This run uses the ASAP7 PDK with modified .lib files. The gates' delay, capacitance and power values were changed, so the results differ from those of the original ASAP7. The other PDK files (.lef, .gds, wire RC) are unchanged.

==> src/rtl/zimbo_mem_arbiter.sv <==
// Two-requester (core / loader) arbiter onto a single-port synchronous memory.
// Optional build macro ZIMBO_ARB_CPU_PRIO_EN: core wins every tie instead of round-robin.
module zimbo_mem_arbiter #(
  parameter int ADDR_W = 8,
  parameter int DATA_W = 16
) (
  input  logic              clock,
  input  logic              reset_n,
  input  logic              cpu_req,
  input  logic              cpu_wr,
  input  logic [ADDR_W-1:0] cpu_addr,
  input  logic [DATA_W-1:0] cpu_wdata,
  output logic              cpu_ack,
  output logic [DATA_W-1:0] cpu_rdata,
  output logic              cpu_stall,
  input  logic              ldr_req,
  input  logic              ldr_wr,
  input  logic [ADDR_W-1:0] ldr_addr,
  input  logic [DATA_W-1:0] ldr_wdata,
  output logic              ldr_ack,
  output logic [DATA_W-1:0] ldr_rdata,
  output logic [ADDR_W-1:0] mem_addr,
  output logic [DATA_W-1:0] mem_wdata,
  output logic              mem_wr_en,
  output logic              mem_rd_en,
  input  logic [DATA_W-1:0] mem_rdata,
  output logic              busy,
  output logic              owner
);

  typedef enum logic [1:0] {S_IDLE, S_ADDR, S_DATA} state_t;

  state_t r_state;
  logic   r_owner, r_last;
  logic   r_wr_en, r_rd_en, r_cpu_ack, r_ldr_ack, r_rd_ack;
  logic   w_cpu_eff, w_ldr_eff, w_any, w_pick, w_pick_wr, w_addr_ph;

  // The owner's request is still high during DATA, so it is masked out there.
  always_comb begin
    w_cpu_eff = cpu_req & ~((r_state == S_DATA) & ~r_owner);
    w_ldr_eff = ldr_req & ~((r_state == S_DATA) &  r_owner);
    w_any     = (r_state != S_ADDR) & (w_cpu_eff | w_ldr_eff);
`ifdef ZIMBO_ARB_CPU_PRIO_EN
    w_pick    = ~w_cpu_eff;
`else
    w_pick    = (w_cpu_eff & w_ldr_eff) ? ~r_last : w_ldr_eff;
`endif
    w_pick_wr = w_pick ? ldr_wr : cpu_wr;
  end

  // Strobes and acks are decoded one state ahead so they come straight from flops.
  always_ff @(posedge clock or negedge reset_n) begin
    if (!reset_n) begin
      r_state   <= S_IDLE;
      r_owner   <= 1'b0;
      r_last    <= 1'b1;
      r_wr_en   <= 1'b0;
      r_rd_en   <= 1'b0;
      r_cpu_ack <= 1'b0;
      r_ldr_ack <= 1'b0;
      r_rd_ack  <= 1'b0;
    end else begin
      r_wr_en   <= 1'b0;
      r_rd_en   <= 1'b0;
      r_cpu_ack <= 1'b0;
      r_ldr_ack <= 1'b0;
      r_rd_ack  <= 1'b0;
      case (r_state)
        S_IDLE, S_DATA: begin
          if (r_state == S_DATA) r_last <= r_owner;
          if (w_any) begin
            r_state <= S_ADDR;
            r_owner <= w_pick;
            r_wr_en <= w_pick_wr;
            r_rd_en <= ~w_pick_wr;
          end else begin
            r_state <= S_IDLE;
          end
        end
        S_ADDR: begin
          r_state   <= S_DATA;
          r_cpu_ack <= ~r_owner;
          r_ldr_ack <= r_owner;
          r_rd_ack  <= r_rd_en;
        end
        default: r_state <= S_IDLE;
      endcase
    end
  end

  assign w_addr_ph = r_wr_en | r_rd_en;
  assign mem_addr  = w_addr_ph ? (r_owner ? ldr_addr  : cpu_addr)  : '0;
  assign mem_wdata = w_addr_ph ? (r_owner ? ldr_wdata : cpu_wdata) : '0;
  assign mem_wr_en = r_wr_en;
  assign mem_rd_en = r_rd_en;
  assign cpu_ack   = r_cpu_ack;
  assign ldr_ack   = r_ldr_ack;
  assign cpu_rdata = (r_cpu_ack & r_rd_ack) ? mem_rdata : '0;
  assign ldr_rdata = (r_ldr_ack & r_rd_ack) ? mem_rdata : '0;
  assign cpu_stall = cpu_req & ~r_cpu_ack;
  assign busy      = (r_state != S_IDLE);
  assign owner     = r_owner;

endmodule

==> config.mk <==
export PLATFORM = asap7
export DESIGN_NAME = zimbo_mem_arbiter
export DESIGN_NICKNAME = d
export VERILOG_FILES = /design/src/rtl/zimbo_mem_arbiter.sv
export SDC_FILE = /design/constraint.sdc
export NUM_CORES = 1
export LEC_CHECK = 0
export BUFFER_PORTS_ARGS = -buffer_cell BUFx3_ASAP7_75t_R
export CAP_MARGIN = 20
export CORE_ASPECT_RATIO = 1.25
export CORE_UTILIZATION = 38
export CORNER = TC
export DETAILED_ROUTE_END_ITERATION = 8
export PLACE_DENSITY_LB_ADDON = 0.05
export SYNTH_ARGS = -nofsm -noshare
export SYNTH_HDL_FRONTEND = slang
export SYNTH_SLANG_ARGS = --single-unit
export TC_NLDM_LIB_FILES = /design/modified/asap7sc7p5t_AO_RVT_TT_nldm_211120.lib /design/modified/asap7sc7p5t_INVBUF_RVT_TT_nldm_220122.lib /design/modified/asap7sc7p5t_OA_RVT_TT_nldm_211120.lib /design/modified/asap7sc7p5t_SIMPLE_RVT_TT_nldm_211120.lib /design/modified/asap7sc7p5t_SEQ_RVT_TT_nldm_220123.lib
==> constraint.sdc <==
# times in ps, capacitances in fF
create_clock -name clock -period 540 [get_ports clock]
set_input_delay 54 -clock clock [delete_from_list [all_inputs] [get_ports clock]]
set_output_delay 54 -clock clock [all_outputs]
set_load 0.5 [all_outputs]
==> asap7_excerpts/config.mk <==
# Some lines of asap7/config.mk
# The design's config.mk overrides what is set with ?=.
export DONT_USE_CELLS          = *x1p*_ASAP7* *xp*_ASAP7*
export DONT_USE_CELLS          += SDF* ICG*
export IO_PLACER_H             ?= M4
export IO_PLACER_V             ?= M5
export MIN_ROUTING_LAYER       ?= M2
export MIN_CLK_ROUTING_LAYER   ?= M4
export MAX_ROUTING_LAYER       ?= M7
==> asap7_excerpts/tech.lef <==
# Some lines of asap7/lef/asap7_tech_1x_201209.lef
LAYER M1
  TYPE ROUTING ;
  DIRECTION VERTICAL ;
  PITCH 0.036 ;
  WIDTH 0.018 ;
END M1
LAYER M2
  TYPE ROUTING ;
  DIRECTION HORIZONTAL ;
  WIDTH 0.018 ;
  PITCH 0.045 0.036 ;
END M2
LAYER M3
  TYPE ROUTING ;
  DIRECTION VERTICAL ;
  PITCH 0.036 ;
  WIDTH 0.018 ;
END M3
LAYER M4
  TYPE ROUTING ;
  DIRECTION HORIZONTAL ;
  PITCH 0.048 ;
  WIDTH 0.024 ;
END M4
LAYER M5
  TYPE ROUTING ;
  DIRECTION VERTICAL ;
  PITCH 0.048 ;
  WIDTH 0.024 ;
END M5
LAYER M6
  TYPE ROUTING ;
  DIRECTION HORIZONTAL ;
  PITCH 0.064 ;
  WIDTH 0.032 ;
END M6
LAYER M7
  TYPE ROUTING ;
  DIRECTION VERTICAL ;
  PITCH 0.064 ;
  WIDTH 0.032 ;
  TYPE ROUTING ;
  DIRECTION VERTICAL ;
END M7
# Some lines of asap7/lef/asap7sc7p5t_28_R_1x_220121a.lef
SITE asap7sc7p5t
  CLASS CORE ;
  SIZE 0.054 BY 0.270 ;
END asap7sc7p5t
==> asap7_excerpts/setRC.tcl <==
# Some lines of asap7/setRC.tcl
# kohm/um and fF/um, for estimates until the routed wires are extracted.
set_layer_rc -layer M2 -resistance 4.62311E-02 -capacitance 1.84542E-01
set_layer_rc -layer M3 -resistance 3.63251E-02 -capacitance 1.53955E-01
set_layer_rc -layer M4 -resistance 2.03083E-02 -capacitance 1.89434E-01
set_layer_rc -layer M5 -resistance 1.93005E-02 -capacitance 1.71593E-01
set_layer_rc -layer M6 -resistance 1.18619E-02 -capacitance 1.76146E-01
set_layer_rc -layer M7 -resistance 1.25311E-02 -capacitance 1.47030E-01
set_wire_rc -signal -resistance 3.23151E-02 -capacitance 1.73323E-01
set_wire_rc -clock -resistance 5.13971E-02 -capacitance 1.44549E-01
==> asap7_excerpts/modified/cells.lib <==
/* modified .lib (not the original values) */
/* An excerpt, not the whole library; the values are the modified ones that the flow read. Cells:
   for some kinds of gate, the type with the most total area after synthesis (run 1). It also covers
   part of the worst setup path after synthesis (run 1). Some of that path's arcs have their delay
   table, with only the index points near the path's slews and loads. Of an arc's conditions, only
   those that set its delay on the path are kept. Further tables are examples, with their first few
   index points only. All files have the units and conditions of the first. Other cells, attributes
   and tables are omitted. */
/* /design/modified/asap7sc7p5t_AO_RVT_TT_nldm_211120.lib (modified) */
library (asap7sc7p5t_AO_RVT_TT_nldm_211120) {
  delay_model : table_lookup;
  capacitive_load_unit (1,ff);
  leakage_power_unit : "1pW";
  time_unit : "1ps";
  voltage_unit : "1V";
  input_threshold_pct_fall : 50;
  input_threshold_pct_rise : 50;
  nom_voltage : 0.7;
  output_threshold_pct_fall : 50;
  output_threshold_pct_rise : 50;
  slew_lower_threshold_pct_fall : 10;
  slew_lower_threshold_pct_rise : 10;
  slew_upper_threshold_pct_fall : 90;
  slew_upper_threshold_pct_rise : 90;
  lu_table_template (delay_template_7x7_x1) {
    variable_1 : input_net_transition;
    variable_2 : total_output_net_capacitance;
  }
  power_lut_template (power_template_7x7_x1) {
    variable_1 : input_transition_time;
    variable_2 : total_output_net_capacitance;
  }
  cell (AO21x1_ASAP7_75t_R) {
    area : 0.08748;
    leakage_power () {
      value : 97.0664;
    }
    pin (Y) {
      direction : output;
      function : "(A1 * A2) + (B)";
      internal_power () {
        related_pin : "B";
        when : "(!A1 * !A2)";
        rise_power (power_template_7x7_x1) {
          index_1 ("5, 10, 20");
          index_2 ("0.72, 1.44");
          values ( \
            "0.0980398, 0.101972", \
            "0.0940046, 0.0977149", \
            "0.0900509, 0.0931779" \
          );
        }
      }
    }
    pin (A1) {
      direction : input;
      capacitance : 0.494862;
    }
    pin (A2) {
      direction : input;
      capacitance : 0.507318;
    }
    pin (B) {
      direction : input;
      capacitance : 0.507956;
    }
  }
  cell (AO32x1_ASAP7_75t_R) {
    area : 0.11664;
    pin (Y) {
      direction : output;
      function : "(A1 * A2 * A3) + (B1 * B2)";
      timing () {
        related_pin : "A3";
        timing_sense : positive_unate;
        timing_type : combinational;
        when : "(A1 * A2 * B1 * !B2)";
        cell_fall (delay_template_7x7_x1) {
          index_1 ("10, 20");
          index_2 ("0.72, 1.44");
          values ( \
            "63.1335, 70.0791", \
            "68.5188, 75.4815" \
          );
        }
      }
    }
    pin (A1) {
      direction : input;
      capacitance : 0.447135;
    }
    pin (A2) {
      direction : input;
      capacitance : 0.371016;
    }
    pin (A3) {
      direction : input;
      capacitance : 0.414141;
    }
    pin (B1) {
      direction : input;
      capacitance : 0.394315;
    }
    pin (B2) {
      direction : input;
      capacitance : 0.357008;
    }
  }
}
/* /design/modified/asap7sc7p5t_INVBUF_RVT_TT_nldm_220122.lib (modified) */
library (asap7sc7p5t_INVBUF_RVT_TT_nldm_211120) {
  lu_table_template (delay_template_7x7_x1) {
    variable_1 : input_net_transition;
    variable_2 : total_output_net_capacitance;
  }
  cell (BUFx2_ASAP7_75t_R) {
    area : 0.0729;
    leakage_power () {
      value : 105.048;
    }
    pin (Y) {
      direction : output;
      function : "A";
    }
    pin (A) {
      direction : input;
      capacitance : 0.667849;
    }
  }
  cell (BUFx3_ASAP7_75t_R) {
    area : 0.08748;
    pin (Y) {
      direction : output;
      function : "A";
      timing () {
        related_pin : "A";
        timing_sense : positive_unate;
        timing_type : combinational;
        cell_fall (delay_template_7x7_x1) {
          index_1 ("20, 40");
          index_2 ("1.44, 2.88");
          values ( \
            "29.0697, 31.992", \
            "37.2618, 40.336" \
          );
        }
      }
    }
    pin (A) {
      direction : input;
      capacitance : 0.786987;
    }
  }
  cell (INVx1_ASAP7_75t_R) {
    area : 0.04374;
    leakage_power () {
      value : 19.4403;
    }
    pin (Y) {
      direction : output;
      function : "!A";
      timing () {
        related_pin : "A";
        timing_sense : negative_unate;
        timing_type : combinational;
        cell_rise (delay_template_7x7_x1) {
          index_1 ("80, 160, 320");
          index_2 ("1.44, 2.88, 5.76");
          values ( \
            "34.5917, 47.6511, 66.8131", \
            "47.1148, 65.265, 91.9681", \
            "64.0124, 88.8786, 126.508" \
          );
        }
      }
    }
    pin (A) {
      direction : input;
      capacitance : 0.805906;
    }
  }
}
/* /design/modified/asap7sc7p5t_OA_RVT_TT_nldm_211120.lib (modified) */
library (asap7sc7p5t_OA_RVT_TT_nldm_211120) {
  lu_table_template (delay_template_7x7_x1) {
    variable_1 : input_net_transition;
    variable_2 : total_output_net_capacitance;
  }
  cell (OA211x2_ASAP7_75t_R) {
    area : 0.11664;
    pin (Y) {
      direction : output;
      function : "(A1 * B * C) + (A2 * B * C)";
      timing () {
        related_pin : "A1";
        timing_sense : positive_unate;
        timing_type : combinational;
        cell_rise (delay_template_7x7_x1) {
          index_1 ("40, 80, 160");
          index_2 ("1.44, 2.88, 5.76");
          values ( \
            "47.1201, 52.5184, 61.497", \
            "58.0225, 63.5197, 72.5607", \
            "72.4419, 78.0962, 87.3457" \
          );
        }
      }
    }
    pin (A1) {
      direction : input;
      capacitance : 0.541782;
    }
    pin (A2) {
      direction : input;
      capacitance : 0.573768;
    }
    pin (B) {
      direction : input;
      capacitance : 0.437131;
    }
    pin (C) {
      direction : input;
      capacitance : 0.448944;
    }
  }
  cell (OA21x2_ASAP7_75t_R) {
    area : 0.10206;
    leakage_power () {
      value : 71.1288;
    }
    pin (Y) {
      direction : output;
      function : "(A1 * B) + (A2 * B)";
    }
    pin (A1) {
      direction : input;
      capacitance : 0.615699;
    }
    pin (A2) {
      direction : input;
      capacitance : 0.649229;
    }
    pin (B) {
      direction : input;
      capacitance : 0.635646;
    }
  }
}
/* /design/modified/asap7sc7p5t_SIMPLE_RVT_TT_nldm_211120.lib (modified) */
library (asap7sc7p5t_SIMPLE_RVT_TT_nldm_211120) {
  lu_table_template (delay_template_7x7_x1) {
    variable_1 : input_net_transition;
    variable_2 : total_output_net_capacitance;
  }
  power_lut_template (power_template_7x7_x1) {
    variable_1 : input_transition_time;
    variable_2 : total_output_net_capacitance;
  }
  cell (AND2x2_ASAP7_75t_R) {
    area : 0.08748;
    leakage_power () {
      value : 95.863;
    }
    pin (Y) {
      direction : output;
      function : "(A * B)";
      timing () {
        related_pin : "A";
        timing_sense : positive_unate;
        timing_type : combinational;
        cell_rise (delay_template_7x7_x1) {
          index_1 ("5, 10");
          index_2 ("1.44, 2.88");
          values ( \
            "22.3686, 26.4934", \
            "23.763, 27.8753" \
          );
        }
      }
      internal_power () {
        related_pin : "B";
        rise_power (power_template_7x7_x1) {
          index_1 ("5, 10");
          index_2 ("1.44, 2.88");
          values ( \
            "0.175097, 0.183024", \
            "0.171715, 0.179555" \
          );
        }
      }
    }
    pin (A) {
      direction : input;
      capacitance : 0.560658;
    }
    pin (B) {
      direction : input;
      capacitance : 0.610534;
    }
  }
  cell (NAND2x1_ASAP7_75t_R) {
    area : 0.08748;
    leakage_power () {
      value : 70.2513;
    }
    pin (Y) {
      direction : output;
      function : "(!A) + (!B)";
      timing () {
        related_pin : "A";
        timing_sense : negative_unate;
        timing_type : combinational;
        cell_rise (delay_template_7x7_x1) {
          index_1 ("5, 10");
          index_2 ("0.72, 1.44");
          values ( \
            "11.311, 14.542", \
            "13.1808, 16.5179" \
          );
        }
      }
    }
    pin (A) {
      direction : input;
      capacitance : 0.910968;
    }
    pin (B) {
      direction : input;
      capacitance : 0.911105;
    }
  }
  cell (NOR2x1_ASAP7_75t_R) {
    area : 0.08748;
    leakage_power () {
      value : 66.4709;
    }
    pin (Y) {
      direction : output;
      function : "(!A * !B)";
      timing () {
        related_pin : "B";
        timing_sense : negative_unate;
        timing_type : combinational;
        cell_fall (delay_template_7x7_x1) {
          index_1 ("10, 20, 40");
          index_2 ("0.72, 1.44");
          values ( \
            "15.1317, 19.2746", \
            "19.5091, 24.7729", \
            "25.5148, 32.6892" \
          );
        }
      }
    }
    pin (A) {
      direction : input;
      capacitance : 0.931265;
    }
    pin (B) {
      direction : input;
      capacitance : 0.945977;
    }
  }
  cell (TIEHIx1_ASAP7_75t_R) {
    area : 0.04374;
    leakage_power () {
      value : 0.68393;
    }
    pin (H) {
      direction : output;
      function : "1";
    }
  }
}
/* /design/modified/asap7sc7p5t_SEQ_RVT_TT_nldm_220123.lib (modified) */
library (asap7sc7p5t_SEQ_RVT_TT_nldm_220123) {
  lu_table_template (delay_template_7x7) {
    variable_1 : input_net_transition;
    variable_2 : total_output_net_capacitance;
  }
  power_lut_template (passive_power_template_7x1) {
    variable_1 : input_transition_time;
  }
  cell (DFFASRHQNx1_ASAP7_75t_R) {
    area : 0.37908;
    leakage_power () {
      value : 144.278;
    }
    pin (QN) {
      direction : output;
      function : "IQN";
      timing () {
        related_pin : "CLK";
        timing_sense : non_unate;
        timing_type : rising_edge;
        cell_fall (delay_template_7x7) {
          index_1 ("5, 10, 20");
          index_2 ("5.76, 11.52");
          values ( \
            "158.871, 201.452", \
            "162.278, 204.868", \
            "168.903, 211.497" \
          );
        }
      }
    }
    pin (CLK) {
      direction : input;
      capacitance : 0.564737;
      internal_power () {
        when : "(!D * !RESETN * !SETN * !QN)";
        rise_power (passive_power_template_7x1) {
          index_1 ("5, 10, 20");
          values ( \
            "0.307066, 0.303724, 0.298112" \
          );
        }
      }
    }
    pin (D) {
      direction : input;
      capacitance : 0.685248;
    }
    pin (RESETN) {
      direction : input;
      capacitance : 0.902544;
    }
    pin (SETN) {
      direction : input;
      capacitance : 1.31693;
    }
    ff (IQN,IQNN) {
      clear : "!SETN";
      clocked_on : "CLK";
      next_state : "!D";
      preset : "!RESETN";
    }
  }
}
(results with the modified .lib)
After elaboration in Yosys (flattened, before gate mapping)
Index checks and enable logic that the tools add are counted.

word-level totals
  word-level logic and storage cells = 50
  register bits = 9

operators by class
  bitwise logic cells = 17
  mux-type cells = 17
  reductions and logical operators = 5
  equal/unequal tests = 3

operators with widths
  cell                  count
  $mux W16              4
  $mux W8               2
  $mux W1               10
  $and A1 B1 Y1         9
  $not A1 Y1            6
  $pmux W2 S2           1
  $reduce_and A2 Y1     2
  $eq A2 B1 Y1 const B  1
  $eq A2 B2 Y1 const B  1
  $logic_not A2 Y1      1
  $ne A2 B1 Y1 const B  1
  $or A1 B1 Y1          2
  $reduce_bool A2 Y1    1
  $reduce_or A2 Y1      1

Logic depth before layout (Yosys ltp)
Gate-level depths: netlist (run 1).

  word-level depth = 10
  mapped depth = 7

Worst setup path after synthesis (run 1)
No wires, ideal clock.

  kind = register -> register
  start = register r_state[0]
  end = register r_owner (netlist: owner)
  data required time = 523.0 ps
  stages on the path, launching flop included = 6
  library setup time = 17.0 ps
  slack = 127.3 ps
  arrival time = 395.7 ps
  cell sequence = DFFASRHQNx1 > INVx1 > OA211x2 > NOR2x1 > AO32x1 > BUFx3

between the ends
  cells in the longest elaborated chain, start to end = 7
  elaborated cells on any way between the ends = 15

RTL lines
  item                                     RTL line    text
  start: declaration                       33          state_t r_state;
  start signal: assignment                 54          r_state <= S_IDLE;
  start signal: assignment                 72          r_state <= S_ADDR;
  start signal: assignment                 77          r_state <= S_IDLE;
  $eq A2 B2 Y1                             40, 41, 68
  $and A1 B1 Y1, on equally long branches  40, 41
  $not A1 Y1, on equally long branches     40, 41
  $and A1 B1 Y1, on equally long branches  40, 41
  $or A1 B1 Y1                             42          w_any = (r_state != S_ADDR) & (w_cpu_eff | w_ldr_eff);
  $and A1 B1 Y1                            42
  $reduce_and A2 Y1 (no source line)       -
  end signal: assignment                   73          r_owner <= w_pick;
  end: declaration                         34          logic r_owner, r_last;

Several ways; a longest one is shown, not always the timed one.
A chain may end at the register's enable or synchronous reset.

Final worst setup path (run 1)
  start = register r_owner (netlist: owner)
  end = output port mem_addr[0]

between the ends
  cells in the longest elaborated chain, start to end = 2

RTL lines
  item                  RTL line  text
  $mux W8 (2 in a row)  92        assign mem_addr = w_addr_ph ? (r_owner ? ldr_addr : cpu_addr) : '0;
  end: declaration      22        output logic [ADDR_W-1:0] mem_addr,

Every way passes these cells.

Cells and area after synthesis (run 1), for the excerpt's cell types
cells by type
  cell             count  total area (µm²)
  AND2x2           82     7.173
  DFFASRHQNx1      9      3.412
  AO21x1           25     2.187
  BUFx2            8      0.583
  INVx1            11     0.481
  NOR2x1           5      0.437
  NAND2x1          4      0.350
  OA21x2           2      0.204
  BUFx3            2      0.175
  AO32x1           1      0.117
  OA211x2          1      0.117
  TIEHIx1          1      0.044
  other types (8)  13     1.604
  all cells        164    16.884

Worst setup path after synthesis (run 1), arc by arc
No wires, ideal clock.

launch
  kind = register -> register
  launch clock arrival = 0.0 ps

arc by arc
  cell         timing arc  transitions   slew at the input (ps)  output load (fF)  arc delay (ps)  arrival at the output (ps)
  DFFASRHQNx1  CLK -> QN   rise -> fall  0.0                     6.03              157.4           157.4
  INVx1        A -> Y      fall -> rise  114.4                   4.10              64.8            222.2
  OA211x2      A1 -> Y     rise -> rise  76.6                    1.49              57.3            279.5
  NOR2x1       B -> Y      rise -> fall  20.9                    0.41              17.5            296.9
  AO32x1       A3 -> Y     fall -> fall  17.4                    0.79              67.8            364.7
  BUFx3        A -> Y      fall -> fall  28.5                    0.68              31.0            395.7

at the end point
  arrival time = 395.7 ps
  data required time = 523.0 ps
  slack = 127.3 ps

(results with the modified .lib)
==> results by group, run 1 <==
Pwr
  – Sw Ratio: 36.2%
  – Internal power: 0.000162 W
  – Net Switching: 0.0000917 W
  – Leakage Power: 23.7 nW
  – Comb pwr share: 77.4%
  – Clock power frac: 6.2%
  – Peak VDD IR: 3.57 mV
  – Power per cell area: 8390 nW/µm²
  – Sequential share of power: 16.4%

Place
  – Port Buffers: 132
  – GP Congestion: 0.512
  – Placed Instance Area: 29.7 µm²
  – Setup WS pre-CTS: 95.9 ps
  – HPWL after DPL: 469 µm

Cells and area
  – Nets: 374
  – Fin area: 30.2 µm²
  – Filler Cells Inserted: 272
  – Fraction of layout cells with a size suffix above 1: 76.6%
  – Area Growth Syn to Fin: 78.8%
  – Register area: 3.41 µm²
  – Area occupied by multi-input gates: 11.8 µm²
  – Number of diodes: 0

Routing
  – Post-Route WL: 530 µm
  – Via count: 1871
  – Vias per inst: 5.24
  – Router iterations before antenna repair: 2
  – Number of DRC markers in iteration 0: 9
  – ANT nets after route: 0
  – DRC viols: 0
  – Avg WL per Cell: 1.48 µm

Floorplanning
  – Die ar.: 75.2 µm²
  – # rows: 27
  – I/O pin total: 133
  – Initial core utilization: 39.3%
  – Area of the core: 42.9 µm²
  – Chip width: 7.96 µm
  – Die span in y: 9.45 µm

Clocking
  – Clock buffers created by TritonCTS: 3
  – Worst skew pair latency: 54 ps
  – Clock tree buffer depth: 2
  – Reg clk slew, reported paths: 25 ps
  – Hold buffer count at CTS: 2
  – Clock root buffer: BUFx2
  – CTS tree: done
  – Clk sinks: 9
  – H-Tree Depth: 1
  – Postcts setup bufs: 0
  – PostCTS Resize Cnt: 0

GRT
  – Largest net degree at the start of global routing: 25
  – M3 usage: 15.0%
  – Vias in the first global route: 1798
  – First-pass GRT wire length: 778 µm
  – GR Util M2: 15.9%
  – GR peak layer: M2
  – M4 Use GR: 3.29%
  – Overflow after GRT: 0
  – GRT Total Usage: 8.09%

Timing
  – Final TNS setup: 0 ps
  – Max-slew headroom: 40.8%
  – Slew @ Worst Pin: 190 ps
  – Layout Skew: 3.32 ps
  – Tmin final: 515 ps
  – Final hold slack: 9.85 ps
  – Fin. max-slew vios: 0
  – Setup violators final: 0
  – Final Hold Viols: 0
  – Setup WS post-layout: 25.4 ps
  – RSZ-0062 raised after global routing: false
  – Period utilisation layout: 95.3%
  – Achievable Freq: 1940 MHz

Worst setup path
  – Critical path launch point type: flop
  – Path type of the worst setup path: flop to output port
  – CP arrival: 461 ps
  – CP endpoint kind: output port
  – Crit path max fanout: 18
  – Worst Path Required: 486 ps

Synth
  – Synth Warn #: 1
  – FF+latch count, synth: 9
  – Mapped Area: 16.9 µm²
  – Sequential share of the synthesized area: 20.2%
  – Synth unique cells: 20
  – Synthesized instance count: 164
  – Syn_area_per_cell: 0.103 µm²

Job
  – Max cap viols: 0

Run status
  – Status: completed

Worst hold path
  – Class of the worst hold path: input pin to asynchronous set/reset pin
==> metal layers <==
metal / wire length (µm) / part of all wire [%]
M2: 175 / 33
M3: 217 / 41
M5: 75 / 14
M4: 62 / 12
M7: 0 / 0
M6: 0 / 0
==> final timing paths <==
kind | from | slack [ps] | depth (start not counted) | to
max | owner | 25 | 5 | mem_addr[0]
min | reset_n | 10 | 3 | r_state[0]
max reg2reg | owner | 102 | 4 | owner
min reg2reg | mem_rd_en | 129 | 2 | r_rd_ack
max in group asynchronous | reset_n | 455 | 3 | r_last
min in group clock | cpu_wr | 35 | 4 | mem_wr_en
==> logic make-up after synthesis <==
kind of cell           Yosys count  share of synthesized area (%)
AO/OA/AOI/OAI                   32                           18.3
buffers and inverters           24                           9.41
flip-flops                       9                           20.2
other                            1                          0.259
AND/OR/NAND/NOR                 98                           51.8
==> area by class of cell <==
| cell class | count | share of cell area [%] |
|---|---|---|
| clock buffer | 4 | 0.966 |
| inverter | 12 | 1.79 |
| multi-input combinational | 130 | 39.2 |
| sequential | 9 | 11.3 |
| tap | 54 | 5.22 |
| tie | 9 | 1.30 |
| timing repair buffer | 139 | 40.2 |
==> flip-flops by register name, summed over array words and instances (netlist names) <==
signal     cells
mem_wr_en      1
owner          1
mem_rd_en      1
ldr_ack        1
cpu_ack        1
r_state        2
r_rd_ack       1
r_last         1
==> power by group through the flow <==
stage / Clock (W) / Combinational (W) / Sequential, W
after global placement: 0 / 0.000197 / 0.0000421
after CTS: 0.0000159 / 0.000199 / 0.0000417
final: 0.0000157 / 0.000196 / 0.0000416
after floorplan: 0 / 0.000132 / 0.0000417
after detailed placement: 0 / 0.000198 / 0.0000424
after global routing: 0.0000167 / 0.000206 / 0.0000421
==> synth_stat cells (all sizes together) <==
cell type  count  area, µm²
NAND2          4      0.350
AND2          83       7.32
OA33           1      0.146
OA21           2      0.204
TIEHI          1     0.0437
DFFASRHQN      9       3.41
AO32           1      0.117
AO21          25       2.19
OA211          1      0.117
OAI21          1      0.117
INV           12      0.539
NOR2           5      0.437
AOI221         1      0.204
BUF           12       1.05
AND3           6      0.642
==> metrics by stage <==
stage | utilization, % | power (W) | cells
6_report | 70.3 | 0.000253 | 357
5_1_grt | 70.3 | 0.000265 | 357
4_1_cts | 70.3 | 0.000256 | 357
3_5_place_dp | 69.3 | 0.000240 | 351
3_3_place_gp | 69.3 | 0.000239 | 351
2_1_floorplan | - | 0.000174 | 172
==> placed cells by master, fill, tap and decap left out, drive strengths merged, types with 2 or more instances in the layout <==
cell / Yosys / routed
AO21: 25 / 25
DFFASRHQN: 9 / 9
NOR2: 5 / 5
OA21: 2 / 2
AND3: 6 / 6
TIEHI: 1 / 9
INV: 12 / 12
BUF: 12 / 143
NAND2: 4 / 4
AND2: 83 / 83
==> worst max-delay path, cell delays in order, from the launching register on <==
cell	delay, ps
DFFASRHQNx1	171
INVx2	58
BUFx3	63
AO21x1	61
AND2x2	27
BUFx3	25
Note: power is estimated with default switching activity, not from simulation.
==> run 2, diff against run 1 <==
CORE_UTILIZATION = 35   (was 38)
clock period = 460 ps   (was 540 ps; I/O delays follow)
(results with the modified .lib)
==> results by group, run 2 (synthesized netlist as in run 1, its figures left out) <==
Pwr
  – Leakage Power: 24.2 nW (+2.0%)
  – Comb pwr share: 77.6% (+0.2 points)
  – Sequential share of power: 16.4% (about the same)
  – Net Switching: 0.000110 W (+20%)
  – Internal power: 0.000192 W (+19%)
  – Clock power frac: 6.0% (-0.2 points)
  – Power per cell area: 9850 nW/µm² (+17%)
  – Sw Ratio: 36.4% (+0.24 points)
  – Peak VDD IR: 1.70 mV (-52%)

Cells and area
  – Max reg flops: 2 (unchanged)
  – Largest register by flop count: r_state
  – Final core utilization: 65.9% (-4.5 points)
  – Number of diodes: 0 (unchanged)
  – Area Growth Syn to Fin: 81.5%
  – Most common cell after layout, fill and taps aside: BUFx3
  – Most frequent cells in the layout: 141 x BUFx3, 82 x AND2x2, 25 x AO21x1
  – Fraction of layout cells with a size suffix above 1: 76.9% (+0.38 points)
  – Nets: 379 (+1.3%)

Routing
  – Via count: 1846 (-1.3%)
  – ANT nets after route: 0 (unchanged)
  – DRC viols: 0 (unchanged)
  – Number of DRC markers in iteration 0: 41 (+32)
  – Vias per inst: 5.07 (-3.2%)
  – Router iterations before antenna repair: 3 (+1)
  – Avg WL per Cell: 1.47 µm (-1.2%)
  – Post-Route WL: 534 µm (+0.75%)

Worst hold path
  – Class of the worst hold path: input pin to asynchronous set/reset pin

Clocking
  – Clock buffers created by TritonCTS: 3 (unchanged)
  – Worst skew pair latency: 55 ps (about the same)
  – Reg clk slew, reported paths: 29 ps (+4 ps)
  – Clk sinks: 9 (unchanged)
  – Clock root buffer: BUFx2
  – Clock tree buffer depth: 2 (unchanged)
  – CTS tree: done
  – H-Tree Depth: 1 (unchanged)

Floorplanning
  – Chip width: 8.21 µm (+3.2%)
  – Die ar.: 80.2 µm² (+6.6%)
  – Initial core utilization: 36.3% (-3.1 points)
  – Area of the core: 46.5 µm² (+8.5%)
  – Die span in y: 9.77 µm (+3.3%)
  – I/O pin total: 133 (unchanged)
  – # rows: 28 (+3.7%)

Worst setup path
  – Crit-path cells: BUFx3, INVx2, BUFx3, AO21x1, AND2x2, BUFx3
  – Top Family by Delay on Critical Path: flip-flops
  – Critical path launch point type: flop
  – Crit path max fanout: 19 (+1)
  – CP arrival: 401 ps (-60 ps)
  – Worst Path Required: 414 ps (-72 ps)
  – Slowest CP cell: DFFASRHQNx1
  – Worst Path Buf+Inv: 4 (+1)
  – Path type of the worst setup path: flop to output port
  – Slowest stage delay, CP: 133 ps (-38 ps)
  – CP endpoint kind: output port
  – Cell mode on critical path: BUFx3

GRT
  – First-pass GRT wire length: 841 µm (+8.1%)
  – Overflow after GRT: 0 (unchanged)
  – Largest net degree at the start of global routing: 25 (unchanged)
  – Vias in the first global route: 1790 (-0.44%)
  – GRT Total Usage: 8.03% (-0.055 points)

Timing
  – Fin. max-slew vios: 0 (unchanged)
  – Setup violators final: 0 (unchanged)
  – Max-slew headroom: 42.9% (+2.1 points)
  – Achievable Freq: 2240 MHz
  – Final Hold Viols: 0 (unchanged)
  – Slew @ Worst Pin: 183 ps (-6.84 ps)
  – Setup WS post-layout: 13.3 ps (-12.1 ps)
  – RSZ-0062 raised after global routing: false
  – Period utilisation layout: 97.1%
  – Layout Skew: 3.62 ps (+0.306 ps)
  – Final TNS setup: 0 ps (unchanged)
  – Tmin final: 447 ps

Place
  – Setup WS pre-CTS: 43.9 ps (-52.0 ps)
  – Port Buffers: 132 (unchanged)
  – GP Congestion: 0.528 (+3.0%)
  – HPWL after DPL: 467 µm (-0.49%)

Run status
  – Status: completed

Job
  – Max cap viols: 0 (unchanged)
-- run 2: through the flow --
stage | total power [W] | cells | area, µm² | hold WS (ps)
6_report | 0.000302 | 364 | 30.6 | 21.7
5_1_grt | 0.000316 | 364 | 30.6 | 22.9
4_1_cts | 0.000305 | 364 | 30.6 | 21.4
3_5_place_dp | 0.000283 | 355 | 30.0 | 26.2
3_3_place_gp | 0.000282 | 355 | 30.0 | 26.4
2_1_floorplan | 0.000204 | 172 | 17.2 | -6.54
-- run 2: power groups by stage --
stage / clock, W / sequential (W) / combinational (W)
floorplan: 0 / 0.0000490 / 0.000155
global placement: 0 / 0.0000526 / 0.000230
detailed placement: 0 / 0.0000527 / 0.000230
CTS: 0.0000181 / 0.0000498 / 0.000237
global route: 0.0000187 / 0.0000507 / 0.000247
finish: 0.0000181 / 0.0000496 / 0.000234
-- run 2: worst paths after layout --
check | cells after the start | end | slack (ps) | startpoint
worst max register to register | 6 | owner | 49 | owner
worst max-delay path | 6 | mem_wdata[14] | 13 | owner
worst min-delay path | 4 | r_state[1] | 22 | reset_n
min in group clock | 4 | mem_wr_en | 24 | cpu_wr
worst min register to register | 2 | r_rd_ack | 128 | mem_rd_en
max in group asynchronous | 4 | r_last | 361 | reset_n
-- run 2: worst reg2reg max path, stage delays in order (launching register included) --
cell,delay (ps)
DFFASRHQNx1,133
BUFx3,45
BUFx3,31
AND2x4,23
AO21x1,48
OAI21x1,30
AO32x1,69
-- run 2: repair_timing --
action                     CTS  global route
resized for setup            0             0
setup buffers                2             0
hold buffers                 3             0
hold endpoints to repair     9             0
setup endpoints to repair   21             0
-- run 2: area by class of cell --
cell class | instances | area (µm²)
fillers | 290 | 15.9
repair buffers | 144 | 12.6
multi-input cells | 130 | 11.8
flip-flops and latches | 9 | 3.41
well taps | 56 | 1.63
inverters | 12 | 0.539
tie cells | 9 | 0.394
clock buffers | 3 | 0.219
clock inverters | 1 | 0.0583
-- run 2: routing by layer --
| metal | GRT usage [%] | routed length (µm) |
|---|---|---|
| M4 | 3.49 | 54 |
| M5 | 5.40 | 65 |
| M6 | 0 | 0 |
| M2 | 16.5 | 184 |
| M7 | 0 | 0 |
| M3 | 14.4 | 229 |
